<file path="config.mk">
export PLATFORM = ihp-sg13g2
export DESIGN_NAME = cell_core_issue_ctrl
export DESIGN_NICKNAME = d
export VERILOG_FILES = /design/src/rtl/cell_core_issue_ctrl_pkg.sv /design/src/rtl/cell_core_issue_ctrl_hazard.sv /design/src/rtl/cell_core_issue_ctrl.sv
export SDC_FILE = /design/constraint.sdc
export NUM_CORES = 1
export LEC_CHECK = 0
export BUFFER_PORTS_ARGS = -buffer_cell sg13g2_buf_2
export CAP_MARGIN = 20
export CORE_MARGIN = 25
export CORE_UTILIZATION = 45
export CTS_CLUSTER_SIZE = 7
export DETAILED_ROUTE_END_ITERATION = 16
export PLACE_DENSITY_LB_ADDON = 0.3
export SLEW_MARGIN = 20
export SYNTH_ARGS = -nofsm -noshare
export SYNTH_HDL_FRONTEND = slang
export SYNTH_SLANG_ARGS = --single-unit
</file>
<file path="constraint.sdc">
create_clock -name clk -period 1.6 [get_ports clk]
set_input_delay 0 -clock clk [delete_from_list [all_inputs] [get_ports clk]]
set_output_delay 0 -clock clk [all_outputs]
set_load 0.02 [all_outputs]
</file>
<file path="src/rtl/cell_core_issue_ctrl_pkg.sv">
// Shared cell-core ISA definitions: value/immediate/register types, opcodes and the
// writes_rd() classifier used by the issue controller and its hazard unit.
package cell_core_issue_ctrl_pkg;

    localparam int register_length = 16;
    localparam int NUM_REGS        = 8;
    localparam int REG_IDX_W       = $clog2(NUM_REGS);

    typedef logic [register_length-1:0] value_t;
    typedef logic [register_length-1:0] immediate_t;
    typedef logic [REG_IDX_W-1:0]       reg_idx_t;

    // Encodings 11..15 are unassigned and behave as NOPs.
    typedef enum logic [3:0] {
        OP_LI   = 4'd0,
        OP_ADD  = 4'd1,
        OP_SUB  = 4'd2,
        OP_AND  = 4'd3,
        OP_OR   = 4'd4,
        OP_NOR  = 4'd5,
        OP_SEQ  = 4'd6,
        OP_SLT  = 4'd7,
        OP_MUL  = 4'd8,
        OP_SHR  = 4'd9,
        OP_FMUL = 4'd10,
        OP_NOP  = 4'd15
    } opcode_t;

    typedef struct packed {
        opcode_t    opcode;
        reg_idx_t   rd;
        reg_idx_t   rs1;
        reg_idx_t   rs2;
        immediate_t immediate;
    } instruction_t;

    typedef enum logic [1:0] {
        FWD_RF = 2'd0,
        FWD_EX = 2'd1,
        FWD_WB = 2'd2
    } fwd_sel_t;

    function automatic logic writes_rd(opcode_t op);
        case (op)
            OP_LI, OP_ADD, OP_SUB, OP_AND, OP_OR, OP_NOR,
            OP_SEQ, OP_SLT, OP_MUL, OP_SHR, OP_FMUL: return 1'b1;
            default:                                 return 1'b0;
        endcase
    endfunction

endpackage

</file>
<file path="src/rtl/cell_core_issue_ctrl_hazard.sv">
// RAW hazard detection and operand source selection for the ID stage.
// EX has priority over WB since it holds the younger producer.
module cell_core_hazard_unit
    import cell_core_issue_ctrl_pkg::*;
#(
    parameter bit FORWARDING = 1'b0
) (
    input  opcode_t  id_opcode,
    input  reg_idx_t id_rs1,
    input  reg_idx_t id_rs2,
    input  logic     ex_valid,
    input  logic     ex_writes,
    input  reg_idx_t ex_rd,
    input  logic     wb_valid,
    input  logic     wb_writes,
    input  reg_idx_t wb_rd,
    output fwd_sel_t fwd_sel_a,
    output fwd_sel_t fwd_sel_b,
    output logic     hazard
);

    logic uses_rs, ex_hit, wb_hit;

    assign uses_rs = (id_opcode != OP_LI);
    assign ex_hit  = ex_valid && ex_writes;
    assign wb_hit  = wb_valid && wb_writes;

    always_comb begin
        fwd_sel_a = FWD_RF;
        fwd_sel_b = FWD_RF;
        if (uses_rs) begin
            if (ex_hit && id_rs1 == ex_rd)      fwd_sel_a = FWD_EX;
            else if (wb_hit && id_rs1 == wb_rd) fwd_sel_a = FWD_WB;
            if (ex_hit && id_rs2 == ex_rd)      fwd_sel_b = FWD_EX;
            else if (wb_hit && id_rs2 == wb_rd) fwd_sel_b = FWD_WB;
        end
    end

    // With bypassing every match is resolved by the operand mux, so nothing stalls.
    assign hazard = !FORWARDING && ((fwd_sel_a != FWD_RF) || (fwd_sel_b != FWD_RF));

endmodule

</file>
<file path="src/rtl/cell_core_issue_ctrl.sv">
// Cell-core issue controller: ID -> EX -> WB pipeline around an external ALU and RF.
// Define CELL_CORE_FORWARDING_EN to bypass operands instead of stalling on RAW hazards.
module cell_core_issue_ctrl
    import cell_core_issue_ctrl_pkg::*;
#(
    parameter int RETIRE_CNT_W = 16
) (
    input  logic                    clk,
    input  logic                    rst,
    input  logic                    instr_valid,
    input  instruction_t            instr,
    output logic                    instr_ready,
    input  logic                    freeze,
    output reg_idx_t                rf_rs1_idx,
    output reg_idx_t                rf_rs2_idx,
    input  value_t                  rf_rs1_data,
    input  value_t                  rf_rs2_data,
    output logic                    rf_we,
    output reg_idx_t                rf_wr_idx,
    output value_t                  rf_wr_data,
    output opcode_t                 alu_opcode,
    output immediate_t              alu_immediate,
    output value_t                  alu_first,
    output value_t                  alu_second,
    input  value_t                  alu_result,
    output logic                    busy,
    output logic [RETIRE_CNT_W-1:0] retired_count
);

`ifdef CELL_CORE_FORWARDING_EN
    localparam bit FWD_EN = 1'b1;
`else
    localparam bit FWD_EN = 1'b0;
`endif
    localparam int STAGES = 2;

    // vld_pipe[1] = EX valid, vld_pipe[2] = WB valid
    logic [STAGES:1] vld_pipe;

    opcode_t    ex_opcode;
    immediate_t ex_imm;
    reg_idx_t   ex_rd;
    value_t     ex_a, ex_b;

    logic       wb_writes;
    reg_idx_t   wb_rd;
    value_t     wb_data;

    fwd_sel_t   fwd_sel_a, fwd_sel_b;
    logic       hazard, id_fire;
    value_t     op_a, op_b;

    cell_core_hazard_unit #(.FORWARDING(FWD_EN)) u_hazard (
        .id_opcode (instr.opcode),
        .id_rs1    (instr.rs1),
        .id_rs2    (instr.rs2),
        .ex_valid  (vld_pipe[1]),
        .ex_writes (writes_rd(ex_opcode)),
        .ex_rd     (ex_rd),
        .wb_valid  (vld_pipe[2]),
        .wb_writes (wb_writes),
        .wb_rd     (wb_rd),
        .fwd_sel_a (fwd_sel_a),
        .fwd_sel_b (fwd_sel_b),
        .hazard    (hazard)
    );

    assign rf_rs1_idx  = instr.rs1;
    assign rf_rs2_idx  = instr.rs2;
    assign instr_ready = !rst && !freeze && !hazard;
    assign id_fire     = instr_valid && instr_ready;

    // Without forwarding a non-RF select only occurs while stalled, so it is never captured.
    always_comb begin
        op_a = rf_rs1_data;
        op_b = rf_rs2_data;
        case (fwd_sel_a)
            FWD_EX:  op_a = alu_result;
            FWD_WB:  op_a = wb_data;
            default: ;
        endcase
        case (fwd_sel_b)
            FWD_EX:  op_b = alu_result;
            FWD_WB:  op_b = wb_data;
            default: ;
        endcase
    end

    always_ff @(posedge clk) begin
        if (rst) begin
            vld_pipe      <= '0;
            ex_opcode     <= OP_LI;
            ex_imm        <= '0;
            ex_rd         <= '0;
            ex_a          <= '0;
            ex_b          <= '0;
            wb_writes     <= 1'b0;
            wb_rd         <= '0;
            wb_data       <= '0;
            retired_count <= '0;
        end else if (!freeze) begin
            vld_pipe <= {vld_pipe[1], id_fire};
            if (id_fire) begin
                ex_opcode <= instr.opcode;
                ex_imm    <= instr.immediate;
                ex_rd     <= instr.rd;
                ex_a      <= op_a;
                ex_b      <= op_b;
            end
            wb_writes <= writes_rd(ex_opcode);
            wb_rd     <= ex_rd;
            wb_data   <= alu_result;
            if (vld_pipe[2])
                retired_count <= retired_count + RETIRE_CNT_W'(1);
        end
    end

    // rst gating drops a WB-stage write in the reset cycle itself.
    assign rf_we         = vld_pipe[2] && wb_writes && !freeze && !rst;
    assign rf_wr_idx     = wb_rd;
    assign rf_wr_data    = wb_data;
    assign alu_opcode    = ex_opcode;
    assign alu_immediate = ex_imm;
    assign alu_first     = ex_a;
    assign alu_second    = ex_b;
    assign busy          = |vld_pipe;

endmodule

</file>
## After elaboration in Yosys (flattened, before gate mapping)

Memory sizes are Yosys's and may differ from the RTL's. A register that Yosys moved wholly into a read port is not among the register bits.
Index checks and enable logic that the tools add are counted.

| operators by class | value |
|---|---|
| $add $sub $neg | 1 |
| equality and inequality tests | 8 |
| multiplexer cells | 10 |
| bitwise logic cells | 1 |
| reductions and logical operators | 22 |

Operators by type and width:

| cell | count |
|---|---|
| one-hot mux 16 bit (2 select lines) | 2 |
| adder 16 x 1 -> 16 bit (second input constant) | 1 |
| == test 3 bit | 4 |
| two-way mux 2 bit | 6 |
| logical AND 1 bit | 11 |
| two-way mux 4 bit | 2 |
| == test 2 x 1 -> 1 bit (second input constant) | 2 |
| == test 2 bit (second input constant) | 2 |
| logical NOT 1 bit | 4 |
| AND reduction 2 bit | 2 |
| nonzero test 2 bit | 2 |
| nonzero test 4 bit | 1 |
| OR reduction 2 bit | 1 |
| logical OR 1 bit | 1 |
| inverter 1 bit | 1 |

| storage, ports and cells | value |
|---|---|
| register bits after elaboration | 92 |
| memory bits (read-only) | 32 |
| word-level logic and storage cells | 53 |
| memories | 2 |

Memories:

| name | depth | bits a word | rd ports | clocked after Yosys merged registers in | wr ports | line | text |
|---|---|---|---|---|---|---|---|
| (no name shown) | 16 | 1 | 1 | 1 | 0 | cell_core_issue_ctrl_pkg.sv:44 | `case (op)` |
| (no name shown) | 16 | 1 | 1 | 1 | 0 | cell_core_issue_ctrl_pkg.sv:44 |  |

## Depth between registers and ports, before layout

| logic depth | value |
|---|---|
| depth after elaboration | 13 |
| gate-level depth with buffers | 9 |

## By module

Synthesis repeated with hierarchy kept, for this count alone.

| unflattened totals | value |
|---|---|
| cells, all modules | 584 |
| area, all modules | 10,000.9 µm² |

Modules (own cells, without submodules):

| module | instances | cells an instance | area each (µm²) | sequential area each (µm²) |
|---|---|---|---|---|
| cell_core_issue_ctrl | 1 | 556 | 9,659.9 | 4,604.9 |
| cell_core_hazard_unit | 1 | 28 | 341.1 | 0.0 |

## Worst setup path after synthesis

No wires, ideal clock.

| path | value |
|---|---|
| path type | register to register |
| start point | register retired_count[0] |
| end point | register retired_count[15] |
| data arrival time | 1.180 ns |
| setup slack | 0.303 ns |
| stages on the path, launching flop included | 8 |
| period minus slack after synthesis | 1.297 ns |
| path through | dfrbpq_1 -> nand3b_1 -> buf_4 -> nor4_2 -> and4_1 -> nand3_1 -> nor3_1 -> a21o_1 |

| between the ends | value |
|---|---|
| word-level cells in the longest chain between the ends | 1 |

RTL lines:

| element | line | text |
|---|---|---|
| from (decl) | cell_core_issue_ctrl.sv:27 | `output logic [RETIRE_CNT_W-1:0] retired_count` |
| from (signal assigned) | cell_core_issue_ctrl.sv:114 | `retired_count <= retired_count + RETIRE_CNT_W'(1);` |
| adder 16 x 1 -> 16 bit | cell_core_issue_ctrl.sv:114 |  |

No other way between the ends.
A chain may end at the register's enable or synchronous reset.

## Worst setup path in the final report

| path | value |
|---|---|
| start point | register wb_rd[1] (netlist: rf_wr_idx[1]) |
| end point | register ex_b[6] (netlist: alu_second[6]) |

| between the ends | value |
|---|---|
| word-level cells in the longest chain between the ends | 11 |
| elaborated cells on any way between the ends | 20 |
| those cells by class | 4 x eq/ne; 7 x mux; 9 x reduce/logical |

RTL lines:

| element | line | text |
|---|---|---|
| from (decl) | cell_core_issue_ctrl.sv:46 | `reg_idx_t wb_rd;` |
| from (signal assigned) | cell_core_issue_ctrl.sv:111 | `wb_rd <= ex_rd;` |
| == test 3 bit, on equally long branches | cell_core_issue_ctrl_hazard.sv:33, cell_core_issue_ctrl_hazard.sv:35 |  |
| logical AND 1 bit, on equally long branches | cell_core_issue_ctrl_hazard.sv:33, cell_core_issue_ctrl_hazard.sv:35 |  |
| two-way mux 2 bit, on equally long branches | cell_core_issue_ctrl_hazard.sv:33, cell_core_issue_ctrl_hazard.sv:35 |  |
| two-way mux 2 bit, on equally long branches | cell_core_issue_ctrl_hazard.sv:32, cell_core_issue_ctrl_hazard.sv:34 |  |
| two-way mux 2 bit | cell_core_issue_ctrl_hazard.sv:31 | `if (uses_rs) begin` |
| nonzero test 2 bit | cell_core_issue_ctrl_hazard.sv:40 | `assign hazard = !FORWARDING && ((fwd_sel_a != FWD_RF) \|\| (fwd_sel_b != FWD_RF));` |
| logical OR 1 bit | cell_core_issue_ctrl_hazard.sv:40 |  |
| logical NOT 1 bit | cell_core_issue_ctrl.sv:70 | `assign instr_ready = !rst && !freeze && !hazard;` |
| logical AND 1 bit | cell_core_issue_ctrl.sv:70 |  |
| logical AND 1 bit | cell_core_issue_ctrl.sv:71 | `assign id_fire = instr_valid && instr_ready;` |
| AND reduction 2 bit (no source line) | -- |  |
| to (signal assigned) | cell_core_issue_ctrl.sv:108 | `ex_b <= op_b;` |
| to (decl) | cell_core_issue_ctrl.sv:43 | `value_t ex_a, ex_b;` |

Parallel ways exist; a longest one is shown, timed or not.

==> flow_metrics.tcl <==
set metrics [dict create \
    outcome "finished, violations left" \
    violations "fanout limit" \
    drv_fanout 1 \
    drcViolationCount 0 \
    drive_gt1_share_pct 24.3 \
    combPwrFrac_pct 10.5 \
    rr_endpoint "alu_second[6]$_SDFFE_PP0P_" \
    ios 177 \
    syn_inst 496 \
    cp.arrival_ns 1.68 \
    die_w_um 188 \
    cp_max_fo 8 \
    path_class "register to register" \
    regToRegSetupSlack_ns 0.12 \
    hold_end "vld_pipe[1]$_SDFFE_PP0N_" \
    antenna_found_initial 0 \
    period_needed_ns 1.48 \
    clkLatencyLatePin_ns 0.34 \
    initial_core_util_pct 45.8 \
    cp_num_buf_inv 2 \
    ys_ff_latch 94 \
    p_leak_nw 470 \
    max_freq_mhz 673 \
    row_count 36 \
    holdPathStages 4 \
    die_h_um 188 \
    regArea_um2 4600 \
    syn_area_um2 8520 \
    cts.sinks 94 \
    gp_congestion 0.608 \
    hp-start "freeze" \
    critPathRequiredTime_ns 1.80 \
    multi_input_area_um2 3460 \
    hold_viol_final 0 \
    dieArea_um2 35200 \
    syn_area_per_cell_um2 17.2 \
    cp_cell_sequence "xor2_1, or4_1, a21oi_2, or4_1, buf_1, buf_1, o21ai_1" \
    critPathTopFamily "simple AND/OR/NAND/NOR gates" \
    final_area_um2 12500 \
    p_clk_share_pct 25.5 \
    grt_pass1_wl_mm 35.3 \
    grtUsageTotal_pct 8.86 \
    antennaDiodeCount 0 \
    peakVddDrop_mv 4.91 \
    viasPerCell 5.37 \
    drv_slew 0 \
    clockBufferDepth 2 \
    fin_nets 955 \
    syn2layout_area_growth_pct 46.2 \
    finalSetupViolations 0 \
    slowest_delay_ns 0.25 \
    maxCapViolCount 0 \
    internal_power_mw 4.31 \
    tns_ns 0 \
    synth_cell_type_count 30 \
    power_density_nw_per_um2 415 \
    finClkSkew_ns 0.00545 \
    ff2ff_path_depth 7 \
    end_kind "register" \
    place_hpwl_mm 17.8 \
    seqPwrFrac_pct 64.0 \
    cts_tree "done" \
    dr.pass1.iters 4 \
    ant_nets 0 \
    cpMaxStageDelayCell "or4_1" \
    hold_ws_ns 0.0266 \
    place_area_um2 10800 \
    routed_wl_mm 23.4 \
    r2r_start "rf_wr_idx[1]$_SDFFE_PP0N_" \
    p_sw_share_pct 16.7 \
    clk_pin_slew_ns 0.04 \
    fillCellCount 932 \
    grt_remaining_overflow 0 \
    cts_buffers 17 \
    utilization_pct 66.9 \
    start_kind "register" \
    cts-root-buf "buf_4" \
    tap_cells 0 \
    min_path_type "input port to register" \
    power_mw 5.17 \
    post-route-period-util_pct 92.8 \
    grt_pass1_vias 4944 \
    drt_iter0_drc 228 \
    port_buffers 176 \
    maxSlewHeadroom_pct 90.0 \
    tightest_slew_ns 0.250 \
    core_um2 18600 \
    cts-htree-levels 4 \
    synth_warnings 1 \
    p_sw_uw 864 \
    wl_per_cell_um 26.8 \
    num_vias 4697 \
    ys_seq_area_share_pct 54.1 \
    grt_max_degree 17 \
]
-- layout make-up --
cell class	count	share of cell area, %
clock buffers	17	3.15
clock inverters	2	0.0874
inverters	3	0.131
multi-input cells	356	27.8
flip-flops and latches	94	37.0
tie cells	94	5.48
repair buffers	308	26.4
-- registers in the layout, summed over array words and instances, names as in the netlist --
| signal | count |
|---|---|
| vld_pipe | 2 |
| ex_rd | 3 |
| wb_writes | 1 |
| u_hazard.ex_writes | 1 |
| alu_second | 16 |
| alu_opcode | 4 |
| retired_count | 16 |
| alu_immediate | 16 |
| rf_wr_idx | 3 |
| rf_wr_data | 16 |
| alu_first | 16 |
-- repair_timing --
item,in CTS,in global routing
setup buffers,0,2
hold buffers,75,0
hold endpoints to repair,72,0
resized for setup,0,5
endpoints found under the setup margin,0,33
-- how the worst max path moves through the flow --
stage / slack (ns) / to / cells after the start / from
after floorplan: 0.30 / retired_count[15]$_SDFFE_PP0P_ / 7 / retired_count[0]$_SDFFE_PP0P_
after global placement: 0.14 / alu_opcode[1]$_SDFFE_PP0P_ / 7 / rf_wr_idx[1]$_SDFFE_PP0N_
after detailed placement: 0.06 / alu_immediate[12]$_SDFFE_PP0P_ / 7 / rf_wr_idx[1]$_SDFFE_PP0N_
after CTS: 0.03 / alu_immediate[12]$_SDFFE_PP0P_ / 7 / rf_wr_idx[1]$_SDFFE_PP0N_
after global routing: -0.009 / alu_first[5]$_SDFFE_PP0P_ / 8 / ex_rd[1]$_SDFFE_PP0P_
final: 0.12 / alu_second[6]$_SDFFE_PP0P_ / 7 / rf_wr_idx[1]$_SDFFE_PP0N_
-- per-layer routing --
| metal | vias up | routed length (um) | GRT usage, % |
|---|---|---|---|
| Metal5 | - | 0 | 0 |
| Metal4 | 0 | 745 | 0 |
| Metal3 | 117 | 10000 | 13.4 |
| Metal2 | 2146 | 12700 | 23.1 |
| Metal1 | 2434 | - | - |
-- tightest hold or removal path, stage by stage --
cell,delay [ns]
buf_2,0.08
buf_1,0.13
nand2_1,0.05
a21oi_1,0.06
-- power by group through the flow --
stage | Combinational (mW) | Sequential [mW] | Clock (mW)
5_1_grt | 0.589 | 3.32 | 1.44
3_3_place_gp | 0.408 | 3.34 | 0
2_1_floorplan | 0.185 | 3.38 | 0
4_1_cts | 0.530 | 3.31 | 1.36
6_report | 0.541 | 3.31 | 1.32
3_5_place_dp | 0.415 | 3.35 | 0
-- through the flow --
| step | setup WS [ns] | instances |
|---|---|---|
| finish | 0.115 | 874 |
| global route | -0.00914 | 874 |
| CTS | 0.0328 | 872 |
| detailed placement | 0.0623 | 778 |
| global placement | 0.140 | 778 |
| floorplan | 0.303 | 589 |
-- synth_stat cells --
master    number  area share (%)
and2_1         3            0.32
nor2_2         2            0.26
nor4_1         2            0.26
buf_2          8            0.85
nand4_1        4            0.51
buf_4          5            0.85
nor2b_1       38             4.0
a21oi_2        1            0.17
or4_1          3            0.51
inv_1          3            0.19
and4_1         3            0.51
tiehi          1           0.085
o21ai_1       32             3.4
dfrbpq_1      94              54
xnor2_1       14             2.4
and3_1         3            0.45
xor2_1        13             2.2
or2_1          1            0.11
nand3b_1       1            0.15
nor3_1         7            0.75
buf_8          5             1.4
nand2b_1      21             2.2
a21oi_1       48             5.1
nor2_1        17             1.4
a21o_1         3            0.45
a221oi_1      32             5.5
buf_1         24             2.0
nand3_1        3            0.32
nand2_1      102             8.7
nor4_2         3            0.77
-- cells by family (layout without fill, tap and decap cells) --
| logic type | Yosys count | in the layout | synth area share, % |
|---|---|---|---|
| compound gates | 116 | 116 | 14.6 |
| other cells | 1 | 94 | 0.0852 |
| buf+inv | 45 | 330 | 5.33 |
| flops | 94 | 94 | 54.1 |
| xor+xnor | 27 | 27 | 4.60 |
| simple gates | 213 | 213 | 21.3 |
-- placed cells by master, fill, tap and decap left out --
cell / netlist / routed
dlygate4sd3_1: 0 / 75
nand4_1: 4 / 4
nor4_2: 3 / 3
a21oi_1: 48 / 46
buf_8: 5 / 18
buf_4: 5 / 1
or4_1: 3 / 3
buf_2: 8 / 185
nand3b_1: 1 / 1
a21o_1: 3 / 3
xor2_1: 13 / 13
o21ai_1: 32 / 32
nor2b_1: 38 / 38
inv_1: 3 / 5
buf_1: 24 / 46
nand3_1: 3 / 3
nor4_1: 2 / 2
and2_1: 3 / 3
or2_1: 1 / 1
a221oi_1: 32 / 32
a21oi_2: 1 / 3
and3_1: 3 / 3
xnor2_1: 14 / 14
tiehi: 1 / 94
nand2_1: 102 / 102
and4_1: 3 / 3
dfrbpq_1: 94 / 94
nor2_1: 17 / 17
nor2_2: 2 / 2
nor3_1: 7 / 7
nand2b_1: 21 / 21
Power figures use the tool's default switching activity.
